This run uses the ASAP7 PDK with modified .lib files. The gates' delay, capacitance and power values were changed, so the results differ from those of the original ASAP7. The other PDK files (.lef, .gds, wire RC) are unchanged.

**config.mk**
```make
export PLATFORM = asap7
export DESIGN_NAME = uart_tx
export DESIGN_NICKNAME = d
export VERILOG_FILES = /design/src/rtl/uart_tx.sv
export SDC_FILE = /design/constraint.sdc
export NUM_CORES = 1
export LEC_CHECK = 0
export ABC_CLOCK_PERIOD_IN_PS = 670
export BC_NLDM_LIB_FILES = /design/modified/asap7sc7p5t_AO_RVT_FF_nldm_211120.lib /design/modified/asap7sc7p5t_INVBUF_RVT_FF_nldm_220122.lib /design/modified/asap7sc7p5t_OA_RVT_FF_nldm_211120.lib /design/modified/asap7sc7p5t_SIMPLE_RVT_FF_nldm_211120.lib /design/modified/asap7sc7p5t_SEQ_RVT_FF_nldm_220123.lib
export BUFFER_PORTS_ARGS = -buffer_cell BUFx4_ASAP7_75t_R
export CORE_MARGIN = 1.5
export CORE_UTILIZATION = 63
export CORNER = BC
export DETAILED_ROUTE_END_ITERATION = 8
export MAX_ROUTING_LAYER = M5
export PLACE_DENSITY_LB_ADDON = 0.12
export SLEW_MARGIN = 30
export SYNTH_ARGS = -nofsm -noshare
export SYNTH_HDL_FRONTEND = slang
export SYNTH_SLANG_ARGS = --single-unit
```
**constraint.sdc**
```tcl
# times in ps, capacitances in fF
create_clock -name clk50m -period 670 [get_ports clk50m]
set_clock_uncertainty 15 [all_clocks]
set_input_delay 67 -clock clk50m [delete_from_list [all_inputs] [get_ports clk50m]]
set_output_delay 67 -clock clk50m [all_outputs]
set_load 10 [all_outputs]
```
**src/rtl/uart_tx.sv**
```systemverilog
// uart_tx: serialises a WIDTH-bit word as start, LSB-first data, optional parity and 1-2 stop bits.
// The line is driven from a register that is loaded on the same edge as each state change.
module uart_tx #(
    parameter int WIDTH    = 8,
    parameter int FCLK     = 50000000,
    parameter int FBAUD    = 115200,
    parameter int PARITY   = 0,
    parameter int STOPBITS = 1
) (
    input  logic             clk50m,
    input  logic             rst_n,
    input  logic [WIDTH-1:0] tx_data,
    input  logic             tx_start,
    output logic             tx,
    output logic             tx_busy,
    output logic             tx_idle,
    output logic             tx_done
);
    localparam int BITPER = FCLK / FBAUD;
    localparam int CW     = $clog2(BITPER);
    localparam int BW     = $clog2(WIDTH);
    localparam logic [CW-1:0] RELOAD = CW'(BITPER - 1);

    typedef enum logic [2:0] {IDLE, START, DATA, PAR, STOP} state_t;

    state_t           state_q, state_d;
    logic [CW-1:0]    cnt_q, cnt_d;
    logic [BW-1:0]    bit_q, bit_d;
    logic [WIDTH-1:0] sh_q, sh_d;
    logic             par_q, par_d;
    logic             stp_q, stp_d;
    logic             tx_q, tx_d;
    logic             done_q, done_d;
    logic             tick;

    assign tick = (cnt_q == '0);

    always_comb begin
        state_d = state_q;
        cnt_d   = (state_q == IDLE || tick) ? cnt_q : cnt_q - 1'b1;
        bit_d   = bit_q;
        sh_d    = sh_q;
        par_d   = par_q;
        stp_d   = stp_q;
        done_d  = 1'b0;
        case (state_q)
            IDLE: if (tx_start) begin
                sh_d    = tx_data;
                par_d   = (^tx_data) ^ (PARITY == 2);
                cnt_d   = RELOAD;
                state_d = START;
            end
            START: if (tick) begin
                cnt_d   = RELOAD;
                bit_d   = '0;
                state_d = DATA;
            end
            DATA: if (tick) begin
                cnt_d = RELOAD;
                sh_d  = sh_q >> 1;
                bit_d = bit_q + 1'b1;
                if (bit_q == BW'(WIDTH - 1)) begin
                    state_d = (PARITY != 0) ? PAR : STOP;
                    stp_d   = 1'b0;
                end
            end
            PAR: if (tick) begin
                cnt_d   = RELOAD;
                stp_d   = 1'b0;
                state_d = STOP;
            end
            STOP: if (tick) begin
                if (STOPBITS == 2 && !stp_q) begin
                    cnt_d = RELOAD;
                    stp_d = 1'b1;
                end else begin
                    state_d = IDLE;
                    done_d  = 1'b1;
                end
            end
            default: state_d = IDLE;
        endcase
        // Line level follows the state being entered so it changes on the transition edge.
        tx_d = (state_d == START) ? 1'b0 :
               (state_d == DATA)  ? sh_d[0] :
               (state_d == PAR)   ? par_d : 1'b1;
    end

    always_ff @(posedge clk50m or negedge rst_n) begin
        if (!rst_n) begin
            state_q <= IDLE;
            cnt_q   <= '0;
            bit_q   <= '0;
            sh_q    <= '0;
            par_q   <= 1'b0;
            stp_q   <= 1'b0;
            tx_q    <= 1'b1;
            done_q  <= 1'b0;
        end else begin
            state_q <= state_d;
            cnt_q   <= cnt_d;
            bit_q   <= bit_d;
            sh_q    <= sh_d;
            par_q   <= par_d;
            stp_q   <= stp_d;
            tx_q    <= tx_d;
            done_q  <= done_d;
        end
    end

    assign tx      = tx_q;
    assign tx_busy = (state_q != IDLE);
    assign tx_idle = (state_q == IDLE);
    assign tx_done = done_q;
endmodule
```
**asap7_excerpts/config.mk**
```make
# Excerpt of asap7/config.mk
# The design's config.mk overrides what is set with ?=.
export DONT_USE_CELLS          = *x1p*_ASAP7* *xp*_ASAP7*
export DONT_USE_CELLS          += SDF* ICG*
export IO_PLACER_H             ?= M4
export IO_PLACER_V             ?= M5
export PLACE_DENSITY ?= 0.60
export MIN_ROUTING_LAYER       ?= M2
export MIN_CLK_ROUTING_LAYER   ?= M4
export MAX_ROUTING_LAYER       ?= M7
```
**asap7_excerpts/tech.lef**
```lef
# Excerpt of asap7/lef/asap7_tech_1x_201209.lef
LAYER M1
  TYPE ROUTING ;
  DIRECTION VERTICAL ;
  PITCH 0.036 ;
  WIDTH 0.018 ;
END M1
LAYER M2
  TYPE ROUTING ;
  DIRECTION HORIZONTAL ;
  WIDTH 0.018 ;
  PITCH 0.045 0.036 ;
END M2
LAYER M3
  TYPE ROUTING ;
  DIRECTION VERTICAL ;
  PITCH 0.036 ;
  WIDTH 0.018 ;
END M3
LAYER M4
  TYPE ROUTING ;
  DIRECTION HORIZONTAL ;
  PITCH 0.048 ;
  WIDTH 0.024 ;
END M4
LAYER M5
  TYPE ROUTING ;
  DIRECTION VERTICAL ;
  PITCH 0.048 ;
  WIDTH 0.024 ;
END M5
LAYER M6
  TYPE ROUTING ;
  DIRECTION HORIZONTAL ;
  PITCH 0.064 ;
  WIDTH 0.032 ;
END M6
LAYER M7
  TYPE ROUTING ;
  DIRECTION VERTICAL ;
  PITCH 0.064 ;
  WIDTH 0.032 ;
  TYPE ROUTING ;
  DIRECTION VERTICAL ;
END M7
# Excerpt of asap7/lef/asap7sc7p5t_28_R_1x_220121a.lef
SITE asap7sc7p5t
  CLASS CORE ;
  SIZE 0.054 BY 0.270 ;
END asap7sc7p5t
```
**asap7_excerpts/setRC.tcl**
```tcl
# Excerpt of asap7/setRC.tcl
# kohm/um and fF/um, for estimates until the routed wires are extracted.
set_layer_rc -layer M2 -resistance 4.62311E-02 -capacitance 1.84542E-01
set_layer_rc -layer M3 -resistance 3.63251E-02 -capacitance 1.53955E-01
set_layer_rc -layer M4 -resistance 2.03083E-02 -capacitance 1.89434E-01
set_layer_rc -layer M5 -resistance 1.93005E-02 -capacitance 1.71593E-01
set_layer_rc -layer M6 -resistance 1.18619E-02 -capacitance 1.76146E-01
set_layer_rc -layer M7 -resistance 1.25311E-02 -capacitance 1.47030E-01
set_wire_rc -signal -resistance 3.23151E-02 -capacitance 1.73323E-01
set_wire_rc -clock -resistance 5.13971E-02 -capacitance 1.44549E-01
```
**asap7_excerpts/modified/cells.lib**
```liberty
/* modified .lib: these are not the original PDK's values */
/* Excerpt of the modified library that the flow read. Cells: for some kinds of gate, the type with
   the most total area after synthesis (run 1). It also covers part of the worst setup path after
   layout (run 1). Delay tables are given for some arcs of that path, cut to the rows and columns
   near its slews and loads. Further tables are examples, with their first few index points only.
   All files have the units and conditions of the first. Other cells, attributes and tables are
   omitted. */
/* /design/modified/asap7sc7p5t_AO_RVT_FF_nldm_211120.lib (modified) */
library (asap7sc7p5t_AO_RVT_FF_nldm_211120) {
  delay_model : table_lookup;
  capacitive_load_unit (1,ff);
  leakage_power_unit : "1pW";
  time_unit : "1ps";
  voltage_unit : "1V";
  nom_voltage : 0.77;
  lu_table_template (delay_template_7x7_x1) {
    variable_1 : input_net_transition;
    variable_2 : total_output_net_capacitance;
  }
  power_lut_template (power_template_7x7_x1) {
    variable_1 : input_transition_time;
    variable_2 : total_output_net_capacitance;
  }
  cell (AO21x1_ASAP7_75t_R) {
    area : 0.08748;
    leakage_power () {
      value : 70.533;
    }
    pin (Y) {
      direction : output;
      function : "(A1 * A2) + (B)";
      max_capacitance : 46.08;
      timing () {
        related_pin : "A1";
        timing_sense : positive_unate;
        timing_type : combinational;
        cell_rise (delay_template_7x7_x1) {
          index_1 ("5, 10");
          index_2 ("0.72, 1.44, 2.88");
          values ( \
            "16.4894, 19.5313, 24.9799", \
            "17.6635, 20.7104, 26.1517" \
          );
        }
      }
      internal_power () {
        related_pin : "B";
        when : "(!A1 * !A2)";
        rise_power (power_template_7x7_x1) {
          index_1 ("5, 10, 20");
          index_2 ("0.72, 1.44");
          values ( \
            "0.140756, 0.147378", \
            "0.133998, 0.139447", \
            "0.13004, 0.13498" \
          );
        }
      }
    }
    pin (A1) {
      direction : input;
      capacitance : 0.638608;
      rise_capacitance : 0.638608;
      fall_capacitance : 0.629945;
    }
    pin (A2) {
      direction : input;
      capacitance : 0.653198;
      rise_capacitance : 0.653198;
      fall_capacitance : 0.653021;
    }
    pin (B) {
      direction : input;
      capacitance : 0.653497;
      rise_capacitance : 0.645623;
      fall_capacitance : 0.653497;
    }
  }
}
/* /design/modified/asap7sc7p5t_INVBUF_RVT_FF_nldm_220122.lib (modified) */
library (asap7sc7p5t_INVBUF_RVT_FF_nldm_211120) {
  lu_table_template (delay_template_7x7_x1) {
    variable_1 : input_net_transition;
    variable_2 : total_output_net_capacitance;
  }
  cell (BUFx4_ASAP7_75t_R) {
    area : 0.10206;
    pin (Y) {
      direction : output;
      function : "A";
      max_capacitance : 184.32;
      timing () {
        related_pin : "A";
        timing_sense : positive_unate;
        timing_type : combinational;
        cell_fall (delay_template_7x7_x1) {
          index_1 ("10, 20, 40, 80");
          index_2 ("5.76, 11.52");
          values ( \
            "39.4412, 46.7499", \
            "45.3466, 52.6521", \
            "56.0632, 63.4319", \
            "71.556, 79.1884" \
          );
        }
      }
    }
    pin (A) {
      direction : input;
      capacitance : 0.739097;
      rise_capacitance : 0.739097;
      fall_capacitance : 0.738491;
    }
  }
  cell (BUFx6f_ASAP7_75t_R) {
    area : 0.1458;
    leakage_power () {
      value : 315.725;
    }
    pin (Y) {
      direction : output;
      function : "A";
      max_capacitance : 184.32;
    }
    pin (A) {
      direction : input;
      capacitance : 1.69311;
      rise_capacitance : 1.69311;
      fall_capacitance : 1.68862;
    }
  }
  cell (INVx1_ASAP7_75t_R) {
    area : 0.04374;
    leakage_power () {
      value : 29.6807;
    }
    pin (Y) {
      direction : output;
      function : "!A";
      max_capacitance : 46.08;
      timing () {
        related_pin : "A";
        timing_sense : negative_unate;
        timing_type : combinational;
        cell_fall (delay_template_7x7_x1) {
          index_1 ("20, 40, 80");
          index_2 ("0.72, 1.44, 2.88, 5.76");
          values ( \
            "10.5668, 14.4275, 20.3896, 30.1739", \
            "13.2784, 18.4837, 26.5459, 38.6949", \
            "16.4807, 23.4655, 34.1098, 50.5902" \
          );
        }
      }
    }
    pin (A) {
      direction : input;
      capacitance : 0.793111;
      rise_capacitance : 0.793066;
      fall_capacitance : 0.793111;
    }
  }
}
/* /design/modified/asap7sc7p5t_OA_RVT_FF_nldm_211120.lib (modified) */
library (asap7sc7p5t_OA_RVT_FF_nldm_211120) {
  lu_table_template (delay_template_7x7_x1) {
    variable_1 : input_net_transition;
    variable_2 : total_output_net_capacitance;
  }
  cell (OA21x2_ASAP7_75t_R) {
    area : 0.10206;
    leakage_power () {
      value : 92.3465;
    }
    pin (Y) {
      direction : output;
      function : "(A1 * B) + (A2 * B)";
      max_capacitance : 92.16;
      timing () {
        related_pin : "A1";
        timing_sense : positive_unate;
        timing_type : combinational;
        cell_rise (delay_template_7x7_x1) {
          index_1 ("5, 10, 20");
          index_2 ("1.44, 2.88");
          values ( \
            "14.9911, 17.4166", \
            "16.3919, 18.818", \
            "19.0775, 21.4786" \
          );
        }
      }
    }
    pin (A1) {
      direction : input;
      capacitance : 0.599806;
      rise_capacitance : 0.591816;
      fall_capacitance : 0.599806;
    }
    pin (A2) {
      direction : input;
      capacitance : 0.629035;
      rise_capacitance : 0.629035;
      fall_capacitance : 0.628968;
    }
    pin (B) {
      direction : input;
      capacitance : 0.617231;
      rise_capacitance : 0.617231;
      fall_capacitance : 0.610374;
    }
  }
}
/* /design/modified/asap7sc7p5t_SIMPLE_RVT_FF_nldm_211120.lib (modified) */
library (asap7sc7p5t_SIMPLE_RVT_FF_nldm_250407) {
  lu_table_template (delay_template_7x7) {
    variable_1 : input_net_transition;
    variable_2 : total_output_net_capacitance;
  }
  power_lut_template (power_template_7x7) {
    variable_1 : input_transition_time;
    variable_2 : total_output_net_capacitance;
  }
  cell (AND4x2_ASAP7_75t_R) {
    area : 0.11664;
    cell_leakage_power : 78.4008;
    leakage_power () {
      value : 78.4008;
    }
    pin (Y) {
      direction : output;
      function : "(A * B * C * D)";
      max_capacitance : 92.16;
      timing () {
        related_pin : "A";
        timing_sense : positive_unate;
        timing_type : combinational;
        cell_rise (delay_template_7x7) {
          index_1 ("5, 10");
          index_2 ("1.44, 2.88, 5.76");
          values ( \
            "26.4648, 30.1013, 36.0124", \
            "27.7704, 31.4028, 37.3142" \
          );
        }
      }
    }
    pin (A) {
      direction : input;
      capacitance : 0.6043;
      rise_capacitance : 0.603307;
      fall_capacitance : 0.6043;
    }
    pin (B) {
      direction : input;
      capacitance : 0.564551;
      rise_capacitance : 0.564551;
      fall_capacitance : 0.554499;
    }
    pin (C) {
      direction : input;
      capacitance : 0.562458;
      rise_capacitance : 0.562458;
      fall_capacitance : 0.55208;
    }
    pin (D) {
      direction : input;
      capacitance : 0.57877;
      rise_capacitance : 0.57877;
      fall_capacitance : 0.567521;
    }
  }
  cell (NAND2x1_ASAP7_75t_R) {
    area : 0.08748;
    cell_leakage_power : 84.7064;
    leakage_power () {
      value : 84.7064;
    }
    pin (Y) {
      direction : output;
      function : "(!A) + (!B)";
      max_capacitance : 46.08;
    }
    pin (A) {
      direction : input;
      capacitance : 1.24083;
      rise_capacitance : 1.24083;
      fall_capacitance : 1.20211;
    }
    pin (B) {
      direction : input;
      capacitance : 1.24263;
      rise_capacitance : 1.24078;
      fall_capacitance : 1.24263;
    }
  }
  cell (NAND3x1_ASAP7_75t_R) {
    area : 0.16038;
    pin (Y) {
      direction : output;
      function : "(!A) + (!B) + (!C)";
      max_capacitance : 46.08;
      timing () {
        related_pin : "B";
        timing_sense : negative_unate;
        timing_type : combinational;
        cell_rise (delay_template_7x7) {
          index_1 ("80, 160, 320");
          index_2 ("2.88, 5.76");
          values ( \
            "36.1826, 47.1989", \
            "50.0157, 64.4708", \
            "71.5794, 90.5259" \
          );
        }
      }
    }
    pin (A) {
      direction : input;
      capacitance : 1.63378;
      rise_capacitance : 1.62871;
      fall_capacitance : 1.63378;
    }
    pin (B) {
      direction : input;
      capacitance : 1.58925;
      rise_capacitance : 1.58925;
      fall_capacitance : 1.53764;
    }
    pin (C) {
      direction : input;
      capacitance : 1.53342;
      rise_capacitance : 1.53342;
      fall_capacitance : 1.47627;
    }
  }
  cell (NOR2x1_ASAP7_75t_R) {
    area : 0.08748;
    cell_leakage_power : 42.6618;
    leakage_power () {
      value : 42.6618;
    }
    pin (Y) {
      direction : output;
      function : "(!A * !B)";
      max_capacitance : 46.08;
      timing () {
        related_pin : "A";
        timing_sense : negative_unate;
        timing_type : combinational;
        cell_rise (delay_template_7x7) {
          index_1 ("5, 10");
          index_2 ("0.72, 1.44");
          values ( \
            "9.95342, 12.7246", \
            "11.7413, 14.6009" \
          );
        }
      }
    }
    pin (A) {
      direction : input;
      capacitance : 0.980496;
      rise_capacitance : 0.947475;
      fall_capacitance : 0.980496;
    }
    pin (B) {
      direction : input;
      capacitance : 0.993771;
      rise_capacitance : 0.993771;
      fall_capacitance : 0.992007;
    }
  }
  cell (OR2x6_ASAP7_75t_R) {
    area : 0.17496;
    cell_leakage_power : 278.524;
    leakage_power () {
      value : 278.524;
    }
    pin (Y) {
      direction : output;
      function : "(A) + (B)";
      max_capacitance : 184.32;
      timing () {
        related_pin : "A";
        timing_sense : positive_unate;
        timing_type : combinational;
        cell_rise (delay_template_7x7) {
          index_1 ("5, 10");
          index_2 ("2.88, 5.76, 11.52");
          values ( \
            "24.1792, 27.2652, 32.4487", \
            "26.7161, 29.7952, 34.9846" \
          );
        }
      }
    }
    pin (A) {
      direction : input;
      capacitance : 1.04618;
      rise_capacitance : 1.04618;
      fall_capacitance : 1.04533;
    }
    pin (B) {
      direction : input;
      capacitance : 1.04172;
      rise_capacitance : 1.01837;
      fall_capacitance : 1.04172;
    }
  }
  cell (TIEHIx1_ASAP7_75t_R) {
    area : 0.04374;
    cell_leakage_power : 1.01187;
    leakage_power () {
      value : 1.01187;
    }
    pin (H) {
      direction : output;
      function : "1";
    }
  }
  cell (XNOR2x2_ASAP7_75t_R) {
    area : 0.16038;
    cell_leakage_power : 162.083;
    leakage_power () {
      value : 162.083;
    }
    pin (Y) {
      direction : output;
      function : "(A * B) + (!A * !B)";
      max_capacitance : 92.16;
      timing () {
        related_pin : "A";
        timing_sense : non_unate;
        timing_type : combinational;
        cell_rise (delay_template_7x7) {
          index_1 ("5, 10");
          index_2 ("1.44, 2.88");
          values ( \
            "30.2735, 33.5839", \
            "31.9604, 35.2787" \
          );
        }
      }
      internal_power () {
        related_pin : "B";
        rise_power (power_template_7x7) {
          index_1 ("5, 10, 20");
          index_2 ("1.44, 2.88");
          values ( \
            "0.999383, 1.01515", \
            "0.989836, 1.00466", \
            "0.984048, 0.999172" \
          );
        }
      }
    }
    pin (A) {
      direction : input;
      capacitance : 0.995661;
      rise_capacitance : 0.989764;
      fall_capacitance : 0.995661;
    }
    pin (B) {
      direction : input;
      capacitance : 0.933193;
      rise_capacitance : 0.933193;
      fall_capacitance : 0.84476;
    }
  }
}
/* /design/modified/asap7sc7p5t_SEQ_RVT_FF_nldm_220123.lib (modified) */
library (asap7sc7p5t_SEQ_RVT_FF_nldm_220123) {
  lu_table_template (delay_template_7x7) {
    variable_1 : input_net_transition;
    variable_2 : total_output_net_capacitance;
  }
  power_lut_template (passive_power_template_7x1) {
    variable_1 : input_transition_time;
  }
  cell (DFFASRHQNx1_ASAP7_75t_R) {
    area : 0.37908;
    leakage_power () {
      value : 257.406;
    }
    pin (QN) {
      direction : output;
      function : "IQN";
      max_capacitance : 46.08;
      timing () {
        related_pin : "CLK";
        timing_sense : non_unate;
        timing_type : rising_edge;
        cell_fall (delay_template_7x7) {
          index_1 ("20, 40, 80, 160");
          index_2 ("2.88, 5.76, 11.52");
          values ( \
            "87.3795, 103.848, 130.409", \
            "94.4548, 110.937, 137.514", \
            "103.88, 120.355, 146.96", \
            "116.193, 132.656, 159.221" \
          );
        }
      }
    }
    pin (CLK) {
      direction : input;
      capacitance : 0.578625;
      rise_capacitance : 0.578625;
      fall_capacitance : 0.578402;
      internal_power () {
        when : "(!D * !RESETN * !SETN * !QN)";
        rise_power (passive_power_template_7x1) {
          index_1 ("5, 10");
          values ( \
            "0.26091, 0.257135" \
          );
        }
      }
    }
    pin (D) {
      direction : input;
      capacitance : 0.716943;
      rise_capacitance : 0.716943;
      fall_capacitance : 0.713588;
    }
    pin (RESETN) {
      direction : input;
      capacitance : 0.923345;
      rise_capacitance : 0.923345;
      fall_capacitance : 0.920348;
    }
    pin (SETN) {
      direction : input;
      capacitance : 1.33913;
      rise_capacitance : 1.33643;
      fall_capacitance : 1.33913;
    }
    ff (IQN,IQNN) {
      clear : "!SETN";
      clocked_on : "CLK";
      next_state : "!D";
      preset : "!RESETN";
    }
  }
}
```
(results with the modified .lib)
Yosys cells after proc, flatten, opt, wreduce, memory -nomap -nowiden

Cells that the tools add are included.

Add/sub/neg operators: 2
Eq/ne operators: 11
Multiplexer cells: 24
Reduce and logical (&&, ||, !) cells: 10

Operator list:

| cell                                                                | count |
|---|---|
| 9-bit 2-to-1 mux                                                    | 3 |
| 3-bit 2-to-1 mux                                                    | 8 |
| 9-bit one-hot mux with 2 select lines                               | 1 |
| 8-bit 2-to-1 mux                                                    | 2 |
| 8-bit one-hot mux with 2 select lines                               | 1 |
| 3-bit one-hot mux with 5 select lines                               | 1 |
| 3-bit by 2-bit == test with 1-bit output (second input constant)    | 4 |
| 9-bit zero test                                                     | 1 |
| 9-bit by 1-bit subtractor with 9-bit output (second input constant) | 1 |
| 8-bit parity                                                        | 1 |
| 1-bit 2-to-1 mux                                                    | 7 |
| 3-bit by 1-bit == test with 1-bit output (second input constant)    | 2 |
| 3-bit == test (second input constant)                               | 2 |
| 2-bit != test (second input constant)                               | 3 |
| 3-bit one-hot mux with 2 select lines                               | 1 |
| 3-bit AND reduction                                                 | 2 |
| 2-bit nonzero test                                                  | 2 |
| 3-bit by 1-bit adder with 3-bit output (second input constant)      | 1 |
| 3-bit zero test                                                     | 1 |
| 3-bit nonzero test                                                  | 1 |
| 3-bit OR reduction                                                  | 1 |
| 1-bit logical OR                                                    | 1 |

Flip-flop bits (word level): 26
Input port bits: 11
Output and inout port bits: 4
Logic and storage cells: 55

Longest topological paths before layout

Gate-level depths: netlist (run 1).

Depth after elaboration: 8
Mapped depth: 7

Worst setup path after synthesis (run 1)

OpenSTA, ideal clock, no wires.

Kind: reg2reg
Start point: register state_q[2]
End point: register cnt_q[0]
Arrival: 313.7 ps
Required time: 644.5 ps
Slack: 330.9 ps
Stages on the path, launching flop included: 5
Buffers on the path: 0
Clock period less this slack: 339.1 ps
Cell sequence: DFFASRHQNx1 NAND3x1 INVx1 OR3x1 AO21x1

Cells in the longest elaborated chain, start to end: 5
Elaborated cells on any way between the ends: 10
Those cells by class: eq/ne: 3; mux: 4; reduce/logical: 3

RTL lines:

| item                                    | RTL line | source |
|---|---|---|
| start: declaration                      | 26       | `state_t state_q, state_d;` |
| start signal: assignment                | 100      | `state_q <= state_d;` |
| 3-bit zero test *                       | --       |  |
| via tx_idle                             | 16       | `output logic tx_idle,` |
| 1-bit logical OR                        | 40       | `cnt_d = (state_q == IDLE \|\| tick) ? cnt_q : cnt_q - 1'b1;` |
| 9-bit 2-to-1 mux                        | 40       |  |
| 9-bit 2-to-1 mux (on tied branches)     | --       |  |
| 9-bit one-hot mux with 2 select lines * | 46       | `case (state_q)` |
| via cnt_d[0]                            | 27       | `logic [CW-1:0] cnt_q, cnt_d;` |
| end signal: assignment                  | 101      | `cnt_q <= cnt_d;` |
| end: declaration                        | 27       |  |

The timed path passes the listed nets; every way through them passes the cells marked *.
A chain may end at the register's enable or synchronous reset.

Worst setup path after layout (run 1)

Start point: register state_q[1]
End point: output tx_idle

Cells in the longest elaborated chain, start to end: 1

RTL lines:

| item             | RTL line | source |
|---|---|---|
| 3-bit zero test  | 113      | `assign tx_idle = (state_q == IDLE);` |
| end: declaration | 16       |  |

Every way passes these cells.

Cells and area after synthesis (run 1), for the excerpt's cell types

Instances and area:

| library cell     | count | total area (um^2) |
|---|---|---|
| DFFASRHQNx1      | 26    | 9.856 |
| AO21x1           | 16    | 1.400 |
| XNOR2x2          | 7     | 1.123 |
| BUFx6f           | 6     | 0.875 |
| NAND2x1          | 8     | 0.700 |
| INVx1            | 15    | 0.656 |
| NOR2x1           | 6     | 0.525 |
| NAND3x1          | 3     | 0.481 |
| AND4x2           | 4     | 0.467 |
| OR2x6            | 2     | 0.350 |
| OA21x2           | 3     | 0.306 |
| TIEHIx1          | 1     | 0.044 |
| other types (22) | 50    | 5.570 |
| all cells        | 147   | 22.351 |

Worst setup path after layout (run 1), arc by arc

With extracted wires. A load is pins plus wire; the timer also models wire resistance, so a delay can differ from the table's value at that load.

Kind: reg2out
Launch clock arrival: 70.1 ps

Arc by arc:

| library cell | arc       | transitions  | wire delay to the input (ps) | slew at the input (ps) | fanout | output load (fF) | cell delay (ps) |
|---|---|---|---|---|---|---|---|
| DFFASRHQNx1  | CLK -> QN | rise -> fall | 0.0                          | 61.0                   | 10     | 10.87            | 138.9 |
| NAND3x1      | B -> Y    | fall -> rise | 1.0                          | 115.8                  | 5      | 3.78             | 46.0 |
| INVx1        | A -> Y    | rise -> fall | 0.7                          | 51.8                   | 3      | 2.73             | 27.8 |
| BUFx4        | A -> Y    | fall -> fall | 0.1                          | 35.5                   | 1      | 10.19            | 58.8 |

Arrival: 344.4 ps
Required time: 588.0 ps
Slack: 243.6 ps

(results with the modified .lib)
==> impl_results.md, run 1 <==
- Outcome: completed
- M4 WL post-DR: 33 microns
- Vias in the first global route: about 1.3k
- Starting DRT DRC Count: 42
- IO Port Bufs: 14
- Postcts setup bufs: 0
- CTS clock-pin slew for the worst setup and hold paths: a little over 60 ps
- IO Pins: 15
- Total die area: about 80 sq um
- Max Cap Viol: 0
- Root buffer cell: BUFx2
- GRT Util Overall: about 7.9%
- Cts repair resizes: 0
- Synth Flop Type: DFFASRHQNx1
- Ratio of cells with drive above 1 in the final layout: 31.9%
- Least-Margin Pin Slew: 149 ps
- Hold Crit Depth: 3
- NumNets Final: 200
- Fmax: 2.35 GHz
- Static Leak: 14.7 nW
- DRC: 0
- Min-delay worst type: primary input to flip-flop
- DIE WIDTH: 8.96 microns
- XOR/XNOR share of the synthesized area: 8.61%
- Largest net degree at the start of global routing: 26
- CTS tree: done
- Drt via density: 6.42
- Register area share after synthesis: between 40% and 50%
- GPL Wtd Cong: 0.544
- Adder-cell share of the synthesized area: 0%
- Most common cell in the netlist: DFFASRHQNx1
- Final period util: 63.6%
- WP data required: 588 ps
- Crit path DAT: 344 ps
- DIE HEIGHT: 8.96 microns
- Worst r2r path cells: 5
- Period minus WS final: about 430 ps
- Setup CP Type: flip-flop to output pin
- Grt total ovfl: 0
- First-pass GRT wire length: 607 microns
- Ant diodes: 0
- Clock buffer depth: 2
- WL/cell: 1.62 microns
- Core area: 33.7 sq um
- Final hold vios: 0
- Fin Hold WS: about 12 ps
- Netlist cell types: 34
- Via count: 1,476
- DR WL M3: 195 microns
- Clock latency on the worst-skew pair: 72 ps
- Synth top cells by count: 26 x DFFASRHQNx1, 16 x AO21x1, 15 x INVx1
- Power Total: 0.000187 W
- Yosys top cell area share: between 40% and 50%
- Simple-gate portion of the synthesized area: between 20% and 30%
- Max FO, Critical Path: 10
- Setup violators final: 0
- Compound-gate portion of the synthesized area: 17.0%
- Synth Cell Area: ~22 sq um
- RSZ-0062 raised after global routing: no
- Setup TNS: 0 ps
- Startpoint types: flip-flop
- Mean Syn Cell Area: 0.152 sq um
- Num CTS Buffers: 3
- # clock sinks: 26
- Power Density: between 7000 and 8000 nW/um^2
- Routed M2 length: 128 microns
- Routed Antenna Nets: 0
- Max H-tree Level: 1
- Final WL: approximately 370 microns
- Initial Util: 66.4%
- First-pass DRT Iterations: 3
- Dpl hpwl: about 280 microns
- Max transition margin: 53.5%
- Cell taking the most area after synthesis: DFFASRHQNx1
- Ys Warns: 1
- Leading post-synthesis cells by cell area: DFFASRHQNx1 44%, AO21x1 6.3%, XNOR2x2 5.0%, BUFx6f 3.9%, XOR2x2 3.6%
- Type of element capturing the critical path: output pin
- Ys async rst share: 100%
- Synth Instances: 147
- FP Rows: 21
- Yosys reg bits: 26
- Slew Limit Fails: 0
- P&R area growth vs syn: 15.5%
- Largest family of logic cells by synthesized area: simple AND/OR/NAND/NOR gates
- Worst vdd ir: 2250 uV
-- metrics by stage --
stage          area (sq um)  utilization (%)  setup slack [ps]  cells
2_1_floorplan          23.4                -               331    172
3_3_place_gp           25.2             74.7               343    221
3_5_place_dp           25.2             74.7               339    221
4_1_cts                25.7             76.4               243    229
5_1_grt                25.8             76.6               233    230
6_report               25.8             76.6               244    230
-- registers in the layout, summed over array words and instances (netlist names) --
register,count
bit_q,3
state_q,3
par_q,1
tx,1
tx_done,1
sh_q,8
cnt_q,9
-- kinds of logic (layout without fill, tap and decap cells) --
logic type / after synthesis / after routing
buf+inv: 25 / 41
xor+xnor: 12 / 12
other cells: 1 / 26
simple gates: 47 / 47
flops: 26 / 26
compound gates: 36 / 36
-- critical path, stage by stage (launching register included) --
cell         delay (ps)
DFFASRHQNx1         139
NAND3x1              46
INVx1                28
BUFx4                59
-- power by group --
part / leakage [nW] / internal (W) / switching [W]
sequential: 3.93 / 0.0000629 / 0.0000175
clock: 0.202 / 0.00000451 / 0.0000203
combinational: 10.6 / 0.0000444 / 0.0000370
-- layout by cell type (no fill, tap or decap), drive strengths merged --
master / instances
OAI22: 1
TIEHI: 26
AO221: 2
BUF: 22
NOR3: 1
DFFASRHQN: 26
OAI21: 2
NOR2: 6
AND5: 3
AND2: 6
AND3: 6
OA211: 1
OR3: 4
XOR2: 5
INV: 19
AO22: 1
AND4: 7
AO21: 17
NAND2: 8
AOI21: 3
NAND3: 3
AO32: 6
OR2: 3
XNOR2: 7
OA21: 3
-- layer usage --
layer  share of wire [%]  track usage [%]  up-vias
M3                    52             12.7       90
M2                    34             12.5      807
M1                     -                -      562
M7                     0                -        -
M6                     0                -        0
M5                   4.0             2.32        0
M4                   8.8             1.67       17
-- path summary, 6_finish.rpt --
path                            startpoint       end  slack (ps)
worst min-delay path            tx_data[1]   sh_q[1]          12
max in group asynchronous            rst_n     par_q         512
worst min register to register       par_q     par_q          54
worst max-delay path            state_q[1]   tx_idle         244
min in group asynchronous            rst_n        tx          25
worst max register to register  state_q[1]  cnt_q[5]         339
-- layout make-up --
type	count	area, sq um
Fill cell	154	7.87
Tap cell	42	1.22
Sequential cell	26	9.86
Tie cell	26	1.14
Clock inverter	1	0.0729
Multi-Input combinational cell	95	10.6
Inverter	18	0.860
Clock buffer	3	0.219
Timing Repair Buffer	19	1.79
-- what timing repair did --
| item | 4_1_cts | 5_1_grt |
|---|---|---|
| endpoints found under the setup margin | 0 | 0 |
| endpoints found under the hold margin | 27 | 1 |
| hold buffers | 4 | 1 |
Power figures use the tool's default switching activity.
==> inputs of run 2 (changes only) <==
Settings changed: ABC_CLOCK_PERIOD_IN_PS 670 to 410, CORE_UTILIZATION 63 to 59.
Clock period 670 ps to 410 ps, I/O delays scaled along.
(results with the modified .lib)
==> impl_results.md, run 2 (synthesized netlist as in run 1, its figures left out) <==
- Drt via density: 6.33 (was 6.42)
- Crit path DAT: 343 ps (was 344 ps)
- Final hold vios: 0 (unchanged)
- Outcome: completed (unchanged)
- Comb power frac: 44.5% (was 43.6%)
- Fmax: 2.51 GHz
- GPL Wtd Cong: 0.552 (was 0.544)
- Sw Share: 39.7% (was 40.1%)
- CTS clock-pin slew for the worst setup and hold paths: 58 ps (was 61 ps)
- Sequential share of power: 43.4% (was 43.1%)
- P&R area growth vs syn: 17.7% (was 15.5%)
- Via count: 1,506 (was 1,476)
- Ratio of cells with drive above 1 in the final layout: 34.0% (was 31.9%)
- Clock buffer depth: 2 (unchanged)
- Largest registers: cnt_q: 9 flops, sh_q: 8 flops (unchanged)
- DIE HEIGHT: 9.15 microns (was 8.96 microns)
- Global routing usage on M2: 12.2% (was 12.5%)
- Final period util: between 90% and 100%
- # clock sinks: 26 (unchanged)
- Largest net degree at the start of global routing: 27 (was 26)
- Commonest cells after routing, fill and taps aside: 26 x DFFASRHQNx1, 26 x TIEHIx1, 16 x AO21x1 (unchanged)
- RSZ-0062 raised after global routing: no (unchanged)
- Worst vdd ir: 2870 uV (was 2250 uV)
- Dpl hpwl: 281 microns (was 284 microns)
- Slew Limit Fails: 0 (unchanged)
- Power Density: 11,500 nW/um^2 (was 7230 nW/um^2)
- Ant diodes: 0 (unchanged)
- Static Leak: 15.0 nW (was 14.7 nW)
- Starting DRT DRC Count: 57 (was 42)
- Total die area: 83.8 sq um (was 80.2 sq um)
- Biggest register: cnt_q (unchanged)
- First-pass GRT wire length: 618 microns (was 607 microns)
- Startpoint types: flip-flop (unchanged)
- Num CTS Buffers: 3 (unchanged)
- Max Cap Viol: 0 (unchanged)
- Max H-tree Level: 1 (unchanged)
- Cts repair resizes: 0 (unchanged)
- Final WL: 376 microns (was 373 microns)
- P_sw: 0.000120 W (was 0.0000748 W)
- Min-delay worst type: primary input to flip-flop (unchanged)
- IO Pins: 15 (unchanged)
- M3 Use GR: 10.9% (was 12.7%)
- NumNets Final: 207 (was 200)
- DIE WIDTH: 9.15 microns (was 8.96 microns)
- Max FO, Critical Path: 10 (unchanged)
- Routed Antenna Nets: 0 (unchanged)
- Clock latency on the worst-skew pair: 69 ps (was 72 ps)
- Grt total ovfl: 0 (unchanged)
- DRC: 0 (unchanged)
- Post-Layout Inst Area: 26.3 sq um (was 25.8 sq um)
- Setup violators final: 0 (unchanged)
- FP Rows: 22 (was 21)
- Root buffer cell: BUFx2 (unchanged)
- Type of element capturing the critical path: output pin (unchanged)
- WL/cell: 1.58 microns (was 1.62 microns)
- GRT Util Overall: 7.18% (was 7.86%)
- Largest register FFs: 9 (unchanged)
- WP data required: 354 ps (was 588 ps)
- IO Port Bufs: 14 (unchanged)
- Busiest grt layer: M2 (was M3)
- Vias in the first global route: 1,400 (was 1,326)
- Max transition margin: 50.0% (was 53.5%)
- Least-Margin Pin Slew: 160 ps (was 149 ps)
- Grt M4 use: 1.38% (was 1.67%)
- P_int: 0.000182 W (was 0.000112 W)
- Period minus WS final: approximately 400 ps
- CTS tree: done (unchanged)
- Initial Util: 61.7% (was 66.4%)
- First-pass DRT Iterations: 3 (unchanged)
- Area post-placement: 25.2 sq um (about the same)
- Setup TNS: 0 ps (unchanged)
- Core area: 36.2 sq um (was 33.7 sq um)
- Setup CP Type: flip-flop to output pin (unchanged)
- Clock power share: 12.0% (was 13.3%)
==> run 2: changes by cell type in the layout (fill, tap and decap cells not counted), sizes merged <==
cell  delta
INV      -1
BUF      +7
==> run 2: layer usage <==
metal	vias to the layer above	wire, microns
M5	0	16
M3	79	184
M2	840	145
M6	0	0
M7	-	0
M1	575	-
M4	12	30
==> run 2: cell type report <==
type | instances | area, sq um
well taps | 44 | 1.28
flip-flops and latches | 26 | 9.86
clock buffers | 3 | 0.219
fillers | 181 | 9.94
multi-input cells | 95 | 10.6
inverters | 18 | 0.860
tie cells | 26 | 1.14
repair buffers | 26 | 2.30
==> run 2: power by group through the flow <==
stage	clock, W	combinational [W]	sequential, W
3_5_place_dp	0	0.000132	0.000132
2_1_floorplan	0	0.000123	0.000127
5_1_grt	0.0000393	0.000140	0.000133
4_1_cts	0.0000366	0.000134	0.000131
6_report	0.0000362	0.000134	0.000131
3_3_place_gp	0	0.000130	0.000131
==> run 2: stage by stage <==
step	total power, W	std cells	util (%)	setup WS (ps)	hold WS [ps]
global placement	0.000261	223	69.5	100	39.6
CTS	0.000301	237	72.4	13.8	0.845
detailed placement	0.000264	223	69.5	93.4	40.2
finish	0.000301	238	72.6	10.9	15.4
global route	0.000312	238	72.6	0.270	11.0
floorplan	0.000249	172	-	70.9	-18.1
==> run 2: timing repair <==
item | in CTS | in global routing
endpoints found under the setup margin | 0 | 0
hold buffers | 11 | 1
setup buffers | 0 | 0
endpoints found under the hold margin | 34 | 2
==> run 2: worst paths after layout <==
path / start / endpoint / slack [ps] / cells past startpoint
setup / recovery: state_q[1] / tx_idle / 11 / 3
hold / removal: tx_data[5] / sh_q[5] / 15 / 4
setup reg to reg: state_q[1] / tx / 73 / 5
hold reg to reg: par_q / par_q / 56 / 2
max in group asynchronous: rst_n / tx / 270 / 3
min in group asynchronous: rst_n / bit_q[2] / 17 / 3
==> run 2: worst max-delay path, stage by stage, from the launching register on <==
cell         delay (ps)
DFFASRHQNx1         138
NAND3x1              47
INVx1                28
BUFx4                59
==> inputs of run 3 (changes only) <==
Settings changed: BUFFER_PORTS_ARGS -buffer_cell BUFx4_ASAP7_75t_R to -buffer_cell BUFx3_ASAP7_75t_R.
(results with the modified .lib)
==> impl_results.md, run 3 (synthesized netlist as in run 1, its figures left out) <==
- Outcome: completed (unchanged)
- Vias in the first global route: 1,411 (was 1,400)
- WP data required: 354 ps (about the same)
- IO Port Bufs: 14 (unchanged)
- CTS clock-pin slew for the worst setup and hold paths: 56 ps (was 58 ps)
- P&R area growth vs syn: 17.1% (was 17.7%)
- Max H-tree Level: 1 (unchanged)
- Max FO, Critical Path: 10 (unchanged)
- Initial Util: 61.7% (unchanged)
- Register Area: 9.86 sq um (unchanged)
- P_int: 0.000182 W (about the same)
- DIE HEIGHT: 9.15 microns (unchanged)
- RSZ-0062 raised after global routing: no (unchanged)
- Setup TNS: 0 ps (unchanged)
- Setup CP Type: flip-flop to output pin (unchanged)
- NumNets Final: 208 (was 207)
- Max transition margin: 52.4% (was 50.0%)
- Via count: 1,505 (was 1,506)
- GPL Wtd Cong: 0.549 (was 0.552)
- Worst r2r path cells: 5 (unchanged)
- Period minus WS final: 388 ps (was 399 ps)
- Area post-placement: 25.0 sq um (was 25.2 sq um)
- Fmax: 2.58 GHz (was 2.51 GHz)
- Clock latency on the worst-skew pair: 68 ps (was 69 ps)
- Final period util: 94.7% (was 97.3%)
- Sw Share: 39.9% (was 39.7%)
- Finished Layout Cells: 239 (was 238)
- Static Leak: 14.9 nW (was 15.0 nW)
- Core Util, Final: 72.2% (was 72.6%)
- Busiest grt layer: M2 (unchanged)
- Global routing usage on M2: 13.0% (was 12.2%)
- Setup violators final: 0 (unchanged)
- Core area: 36.2 sq um (unchanged)
- Worst vdd ir: 3210 uV (was 2870 uV)
- Comb power frac: 44.7% (was 44.5%)
- Hold Crit Depth: 4 (unchanged)
- Ratio of cells with drive above 1 in the final layout: 34.4% (was 34.0%)
- Commonest cells after routing, fill and taps aside: 26 x DFFASRHQNx1, 26 x TIEHIx1, 16 x AO21x1, 16 x BUFx2, 15 x INVx1 (was 26 x DFFASRHQNx1, 26 x TIEHIx1, 16 x AO21x1)
- GRT Util Overall: 7.36% (was 7.18%)
- WL/cell: 1.59 microns (was 1.58 microns)
- Grt total ovfl: 0 (unchanged)
- Num CTS Buffers: 3 (unchanged)
- DRC: 0 (unchanged)
- Power Density: 11,600 nW/um^2 (was 11,500 nW/um^2)
- Drt via density: 6.30 (was 6.33)
- # clock sinks: 26 (unchanged)
- Biggest register: cnt_q (unchanged)
- IO Pins: 15 (unchanged)
- Dpl hpwl: 274 microns (was 281 microns)
- Max Cap Viol: 0 (unchanged)
- Crit path DAT: 332 ps (was 343 ps)
- Final hold vios: 0 (unchanged)
- FP Rows: 22 (unchanged)
- DP Cell Count: 223 (unchanged)
- Root buffer cell: BUFx2 (unchanged)
- DIE WIDTH: 9.15 microns (unchanged)
- M3 Use GR: 10.8% (was 10.9%)
- Min-delay worst type: primary input to flip-flop (unchanged)
- Total die area: 83.8 sq um (unchanged)
- Clock buffer depth: 2 (unchanged)
- Starting DRT DRC Count: 58 (was 57)
- Type of element capturing the critical path: output pin (unchanged)
- First-pass DRT Iterations: 2 (was 3)
- Startpoint types: flip-flop (unchanged)
- Post-Layout Inst Area: 26.2 sq um (was 26.3 sq um)
- Grt M4 use: 1.28% (was 1.38%)
- First-pass GRT wire length: 626 microns (was 618 microns)
- Least-Margin Pin Slew: 152 ps (was 160 ps)
- Sequential share of power: 43.3% (was 43.4%)
- Clock power share: 12.0% (about the same)
- Total area of multi-input combinational cells: 10.6 sq um (unchanged)
- P_sw: 0.000121 W (was 0.000120 W)
- Largest net degree at the start of global routing: 27 (unchanged)
- Final WL: 381 microns (was 376 microns)
- Largest register FFs: 9 (unchanged)
- Routed Antenna Nets: 0 (unchanged)
- Slew Limit Fails: 0 (unchanged)
- Largest registers: cnt_q: 9 flops, sh_q: 8 flops (unchanged)
- Fillers: 183 (was 181)
- CTS tree: done (unchanged)
- Ant diodes: 0 (unchanged)
- Postcts setup bufs: 0 (unchanged)
## run 3: final timing paths
path	to	from	slack, ps
worst max-delay path	tx_idle	state_q[1]	22
worst min-delay path	sh_q[5]	tx_data[5]	4
worst max register to register	tx	state_q[1]	78
worst min register to register	bit_q[2]	bit_q[2]	57
max in group asynchronous	tx	rst_n	284
min in group asynchronous	par_q	rst_n	6
## run 3: power by group through the flow
| stage | Combinational (W) | Clock [W] | Sequential (W) |
|---|---|---|---|
| 6_report | 0.000136 | 0.0000364 | 0.000131 |
| 5_1_grt | 0.000141 | 0.0000395 | 0.000134 |
| 4_1_cts | 0.000135 | 0.0000371 | 0.000131 |
| 3_5_place_dp | 0.000131 | 0 | 0.000133 |
| 3_3_place_gp | 0.000129 | 0 | 0.000132 |
| 2_1_floorplan | 0.000123 | 0 | 0.000127 |
## run 3: final cells by class
| class | count | area share, % |
|---|---|---|
| Timing Repair Buffer | 27 | 8.30 |
| Clock buffer | 3 | 0.836 |
| Sequential cell | 26 | 37.7 |
| Tap cell | 44 | 4.90 |
| Tie cell | 26 | 4.35 |
| Multi-Input combinational cell | 95 | 40.7 |
| Inverter | 18 | 3.29 |
## run 3: stage by stage
stage | hold WS (ps) | worst slack (ps) | total power, W
3_5_place_dp | 37.0 | 95.1 | 0.000263
2_1_floorplan | -18.1 | 70.9 | 0.000249
3_3_place_gp | 36.3 | 100 | 0.000261
4_1_cts | 2.66 | 22.5 | 0.000303
5_1_grt | 0.685 | 11.5 | 0.000314
6_report | 4.19 | 21.7 | 0.000303
## run 3: timing repair
| item | in CTS | in global routing |
|---|---|---|
| hold buffers | 13 | 0 |
| endpoints found under the hold margin | 36 | 0 |
| gates resized for setup | 0 | 0 |
## run 3: worst max-delay path, stage by stage, from the launching register on
cell and delay, ps:
DFFASRHQNx1 137, NAND3x1 46, INVx1 29, BUFx3 49
## run 3: routing by layer
metal	part of all wire, %	vias to the layer above	wire [microns]
M7	0	-	0
M6	0	0	0
M5	4.7	0	18
M4	7.9	16	30
M3	49	93	188
M2	38	819	143
M1	-	577	-
